<file path="src/rtl/fetch_stage_pkg.sv">
// fetch_stage_pkg: shared widths and NOP encoding for the fetch stage.
package fetch_stage_pkg;
  localparam int ADDR_W_DEF = 8;
  localparam int INST_W_DEF = 32;
  localparam logic [INST_W_DEF-1:0] NOP = '0;
endpackage

</file>
<file path="src/rtl/fetch_stage_if.sv">
// fetch_stage_if: instruction-memory bus (master = fetch: imem_addr out, imem_rdata in).
interface fetch_stage_if import fetch_stage_pkg::*; #(parameter int ADDR_W = ADDR_W_DEF, parameter int INST_W = INST_W_DEF);
  logic [ADDR_W-1:0] imem_addr;
  logic [INST_W-1:0] imem_rdata;
  modport master(output imem_addr, input imem_rdata);
  modport slave(input imem_addr, output imem_rdata);
endinterface

</file>
<file path="src/rtl/fetch_stage_pc_next_sel.sv">
// pc_next_sel: next-PC priority (branch > stall > jr > jump > pc+1); ports: pc, redirect sources in, pc_next/pc_inc/redirect/hold out.
module pc_next_sel #(parameter int ADDR_W = 8) (
  input  logic [ADDR_W-1:0] pc,
  input  logic [ADDR_W-1:0] jr_target,
  input  logic [ADDR_W-1:0] jump_target,
  input  logic [ADDR_W-1:0] branch_target,
  input  logic              stall,
  input  logic              jump,
  input  logic              jr,
  input  logic              branch_taken,
  input  logic              id_valid,
  output logic [ADDR_W-1:0] pc_next,
  output logic [ADDR_W-1:0] pc_inc,
  output logic              redirect,
  output logic              hold
);
  logic jr_go, j_go;
  always_comb begin
    pc_inc = pc + ADDR_W'(1);
    jr_go = id_valid && jr && !stall;
    j_go = id_valid && jump && !stall;
    hold = stall && !branch_taken;
    redirect = branch_taken || jr_go || j_go;
    pc_next = branch_taken ? branch_target : stall ? pc : jr_go ? jr_target : j_go ? jump_target : pc_inc;
  end
endmodule

</file>
<file path="src/rtl/fetch_stage.sv">
// fetch_stage: PC + IF/ID register; ports: clk, rst, imem (master), stall/jump/jr/branch redirects, id_inst/id_pc1/id_valid, flush_idex_o; FETCH_PERF_CNT_EN adds perf_stall_cnt/perf_redirect_cnt.
module fetch_stage import fetch_stage_pkg::*; #(
  parameter int ADDR_W = ADDR_W_DEF,
  parameter int INST_W = INST_W_DEF
) (
  input  logic              clk,
  input  logic              rst,
  fetch_stage_if.master     imem,
  input  logic              stall_i,
  input  logic              jump_i,
  input  logic              jr_i,
  input  logic [ADDR_W-1:0] jr_target_i,
  input  logic              branch_taken_i,
  input  logic [ADDR_W-1:0] branch_target_i,
  output logic [INST_W-1:0] id_inst,
  output logic [ADDR_W-1:0] id_pc1,
  output logic              id_valid,
  output logic              flush_idex_o
`ifdef FETCH_PERF_CNT_EN
  ,
  output logic [15:0]       perf_stall_cnt,
  output logic [15:0]       perf_redirect_cnt
`endif
);
  logic [ADDR_W-1:0] pc, pc_next, pc_inc;
  logic redirect, hold;
  pc_next_sel #(.ADDR_W(ADDR_W)) u_sel (
    .pc(pc), .jr_target(jr_target_i), .jump_target(id_inst[ADDR_W-1:0]),
    .branch_target(branch_target_i), .stall(stall_i), .jump(jump_i), .jr(jr_i),
    .branch_taken(branch_taken_i), .id_valid(id_valid),
    .pc_next(pc_next), .pc_inc(pc_inc), .redirect(redirect), .hold(hold)
  );
  assign imem.imem_addr = pc;
  assign flush_idex_o = branch_taken_i;
  always_ff @(posedge clk or posedge rst) begin
    if (rst) begin
      pc <= '0;
      id_inst <= INST_W'(NOP);
      id_pc1 <= '0;
      id_valid <= 1'b0;
    end else begin
      pc <= pc_next;
      if (!hold) begin
        id_inst <= redirect ? INST_W'(NOP) : imem.imem_rdata;
        id_pc1 <= redirect ? '0 : pc_inc;
        id_valid <= !redirect;
      end
    end
  end
`ifdef FETCH_PERF_CNT_EN
  always_ff @(posedge clk or posedge rst) begin
    if (rst) begin
      perf_stall_cnt <= '0;
      perf_redirect_cnt <= '0;
    end else begin
      if (hold && perf_stall_cnt != 16'hFFFF) perf_stall_cnt <= perf_stall_cnt + 16'd1;
      if (redirect && perf_redirect_cnt != 16'hFFFF) perf_redirect_cnt <= perf_redirect_cnt + 16'd1;
    end
  end
`endif
endmodule

</file>
<file path="src/flat_wrapper.sv">
// flat-port wrapper written by rule: the top's interface ports become plain ports
module fetch_stage_flat import fetch_stage_pkg::*;
#(
  parameter int ADDR_W = ADDR_W_DEF,
  parameter int INST_W = INST_W_DEF
)
  (clk, rst, stall_i, jump_i, jr_i, jr_target_i, branch_taken_i, branch_target_i, id_inst, id_pc1, id_valid, flush_idex_o, imem_imem_addr, imem_imem_rdata);
  fetch_stage_if #(.ADDR_W(ADDR_W), .INST_W(INST_W)) imem_i ();
  input  logic clk;
  input  logic rst;
  input  logic stall_i;
  input  logic jump_i;
  input  logic jr_i;
  input  logic [ADDR_W-1:0] jr_target_i;
  input  logic branch_taken_i;
  input  logic [ADDR_W-1:0] branch_target_i;
  output logic [INST_W-1:0] id_inst;
  output logic [ADDR_W-1:0] id_pc1;
  output logic id_valid;
  output logic flush_idex_o;
  output wire logic [$bits(imem_i.imem_addr)-1:0] imem_imem_addr;
  input wire logic [$bits(imem_i.imem_rdata)-1:0] imem_imem_rdata;
  assign imem_imem_addr = imem_i.imem_addr;
  assign imem_i.imem_rdata = imem_imem_rdata;
  fetch_stage #(.ADDR_W(ADDR_W), .INST_W(INST_W)) u_core (.clk(clk), .rst(rst), .imem(imem_i), .stall_i(stall_i), .jump_i(jump_i), .jr_i(jr_i), .jr_target_i(jr_target_i), .branch_taken_i(branch_taken_i), .branch_target_i(branch_target_i), .id_inst(id_inst), .id_pc1(id_pc1), .id_valid(id_valid), .flush_idex_o(flush_idex_o));
endmodule
</file>
<file path="config.mk">
export PLATFORM = asap7
export DESIGN_NAME = fetch_stage_flat
export DESIGN_NICKNAME = d
export VERILOG_FILES = /design/src/rtl/fetch_stage_pkg.sv /design/src/rtl/fetch_stage_if.sv /design/src/rtl/fetch_stage_pc_next_sel.sv /design/src/rtl/fetch_stage.sv /design/src/flat_wrapper.sv
export SDC_FILE = /design/constraint.sdc
export NUM_CORES = 1
export LEC_CHECK = 0
export BUFFER_PORTS_ARGS = -buffer_cell BUFx2_ASAP7_75t_R
export CORE_MARGIN = 2.5
export CORE_UTILIZATION = 31
export CORNER = BC
export DETAILED_ROUTE_END_ITERATION = 8
export GPL_TIMING_DRIVEN = 1
export PLACE_DENSITY = 0.62
export SETUP_SLACK_MARGIN = 50.0
export SLEW_MARGIN = 30
export SYNTH_ARGS = -nofsm -noshare
export SYNTH_HDL_FRONTEND = slang
export SYNTH_SLANG_ARGS = --single-unit
</file>
<file path="constraint.sdc">
# times in ps, capacitances in fF
create_clock -name clk -period 248 [get_ports clk]
set_clock_uncertainty 20 [all_clocks]
set_input_delay 49.6 -clock clk [delete_from_list [all_inputs] [get_ports clk]]
set_output_delay 49.6 -clock clk [all_outputs]
set_load 1 [all_outputs]
</file>
==> key figures <==
Setup path
  – CP endpoint kind: register
  – WP data required: 257 ps
  – Critical-path maximum fanout: 3
  – Crit Path Class: reg2reg
  – Depth of the most critical reg-to-reg path: 5
  – CP arrival: 217 ps
  – Crit path launch type: register

Floorplanning
  – Die H: 15.5 um
  – Ports: 104
  – Die Area: 241 um2
  – Initial Util: 0.320
  – Core box area: 107 um2
  – Die Wd: 15.5 um
  – Cell Rows: 38

Clocking
  – CTS tree: built
  – Reg clk slew, reported paths: 30 ps
  – CTS Sinks: 49
  – CTS Buf Count: 5
  – CTS Buffer Depth: 2
  – Clock latency on the worst-skew pair: 42 ps
  – Clk root buf: BUFx2
  – CTS H-tree depth: 2

Routing
  – 1st-iter DRT viols: 158
  – Post-route ant nets: 0
  – Via count: 3171
  – WL/cell: 2.25 um
  – Vias per std cell: 6.32
  – DRC viols: 0
  – First-pass iteration count of the detailed router: 4
  – WL final: 1.13 mm

Timing
  – Final clock period utilization by the worst path: 0.840
  – Final setup vio count: 0
  – Tmin final: 208 ps
  – Final Max Slew Viols: 0
  – Setup TNS: 0 ps
  – Final Hold Viols: 0
  – Worst Tran Pin Value: 126 ps
  – RSZ-0062 raised after global routing: true
  – Slew headroom: 0.608
  – Fmax: 4800 MHz

Power and ir drop
  – Switching Fraction: 0.333
  – Switching pwr: 195 uW
  – Peak VDD IR: 3.21 mV
  – Comb pwr share: 0.346
  – Pwr Density: 11500 mW/mm2
  – Overall Power: 586 uW
  – Pleak: 0.0226 uW
  – Flop pwr share: 0.408
  – Pint: 391 uW
  – Clock Power Share: 0.246

Global route
  – GR Overflow Total: 0
  – Largest net degree at the start of global routing: 50
  – First-pass GRT wire length: 1.66 mm
  – Vias in the first global route: 2968
  – GRT Util Overall: 0.0547

Synthesis
  – Post-Synthesis Cell Area: 34.4 um2
  – Cells after Synth: 225
  – Dominant cell type by area after synthesis: DFFASRHQNx1
  – Top cell type's share of synthesized area: 0.540
  – Netlist cell types: 30
  – Synth area leaders: DFFASRHQNx1 (54%), AO32x1 (13%), INVx1 (6.7%)
  – Most frequent cell after synthesis: INVx1
  – Synth top cells by count: INVx1 (53), DFFASRHQNx1 (49), AO32x1 (38), BUFx2 (13), AO21x1 (9)
  – Synthesis warning total: 1
  – Syn_area_per_cell: 0.153 um2
  – Seq/Total Area, Yosys: 0.540
  – Post-synth top flop: DFFASRHQNx1
  – Asr flop ratio synth: 1.00
  – Yosys reg bits: 49

Hold path
  – Hold path cells: 3
  – Hold WC Path Type: in2reg

Placed design
  – PortBufs: 103
  – Placer Congestion: 0.542
  – Hpwl dp: 843 um

Layout
  – Layout Utilization: 0.472
  – # fillers: 588
  – # diodes: 0
  – P&R area growth vs syn: 47.5%
  – Final nets: 481
  – Fraction of layout cells with a size suffix above 1: 0.479

Job
  – Max-Cap Viols: 0

Status
  – Status: completed
## routing by layer
metal	vias to the layer above	routed length (um)	GRT usage	part of all wire
M7	-	0	0	0
M1	1150	-	-	-
M3	241	503	0.102	0.44
M5	2	126	0.0379	0.11
M6	0	0	0	0
M2	1691	363	0.103	0.32
M4	87	137	0.0274	0.12
## layout by cell type, fill, tap and decap left out
master         n
INVx3          1
OA21x2         7
BUFx3         26
OR3x1          2
OAI22x1        2
OAI21x1        3
OA222x2        2
TIEHIx1       49
AO22x1         3
BUFx6f         2
OA211x2        2
AO221x1        5
NOR2x1         1
OR3x2          1
NAND2x2        2
AOI211x1       1
AO21x1         9
AND2x2         3
BUFx2        140
OR2x2          4
NAND2x1        2
BUFx12         1
NOR2x2         1
INVx1         48
OR5x1          1
AO32x1        38
DFFASRHQNx1   49
OA22x2         3
INVx2          4
AND3x4         2
XNOR2x1        1
AOI21x1        1
AND3x1         6
OR4x1          1
XNOR2x2        3
## final cells by class
cell class,instances,area [um2],area share
tap,76,2.22,0.0437
sequential,49,18.6,0.366
tie,49,2.14,0.0422
clock buffer,6,0.598,0.0118
inverter,53,2.41,0.0474
timing repair buffer,163,12.4,0.244
multi-input combinational,106,12.4,0.244
## critical path, stage by stage (launching register included)
cell and delay [ps]:
DFFASRHQNx1 47, OR5x1 42, OR3x2 31, XNOR2x1 12, OA222x2 26, OA22x2 16
## repair_timing
| item | 4_1_cts | 5_1_grt |
|---|---|---|
| gates cloned | 1 | 0 |
| hold buffers | 36 | 2 |
| pin swaps | 2 | 10 |
| endpoints found under the hold margin | 36 | 2 |
| setup buffers | 11 | 4 |
| setup endpoints to repair | 47 | 12 |
| resized for setup | 7 | 8 |
## cell families after synthesis
group | Yosys count | share of synthesized area
flip-flops | 49 | 0.540
AND/OR/NAND/NOR | 25 | 0.0669
XOR/XNOR | 4 | 0.0191
AO/OA/AOI/OAI | 76 | 0.262
buffers and inverters | 70 | 0.111
other | 1 | 0.00127
## flip-flops by register name, summed over array words and instances (netlist names)
name,cells
u_core.id_inst,32
u_core.id_valid,1
u_core.id_pc1,8
u_core.imem.imem_addr,8
## power groups by stage
stage / combinational [uW] / sequential [uW] / clock (uW)
2_1_floorplan: 110 / 248 / 0
6_report: 202 / 239 / 144
5_1_grt: 213 / 240 / 154
3_5_place_dp: 165 / 249 / 0
4_1_cts: 195 / 239 / 149
3_3_place_gp: 164 / 249 / 0
## worst paths after layout
check	from	endpoint	slack, ps
hold reg to reg	u_core.id_pc1[1]	u_core.id_pc1[1]	20
setup reg to reg	u_core.imem.imem_addr[1]	u_core.imem.imem_addr[7]	40
setup / recovery	u_core.imem.imem_addr[1]	u_core.imem.imem_addr[7]	40
hold / removal	imem_imem_rdata[31]	u_core.id_inst[31]	8
max in group asynchronous	rst	u_core.id_inst[11]	157
min in group asynchronous	rst	u_core.id_inst[14]	14
## through the flow
| stage | area, um2 | hold WS [ps] | instances | setup slack [ps] |
|---|---|---|---|---|
| 2_1_floorplan | 36.8 | 17.4 | 273 | 37.3 |
| 3_3_place_gp | 45.6 | 18.9 | 442 | 28.6 |
| 3_5_place_dp | 45.6 | 19.5 | 442 | 27.7 |
| 4_1_cts | 50.1 | 1.01 | 496 | 41.5 |
| 5_1_grt | 50.8 | 3.80 | 502 | 37.5 |
| 6_report | 50.8 | 7.66 | 502 | 39.8 |
No activity file was read; power rests on OpenSTA's default activity.
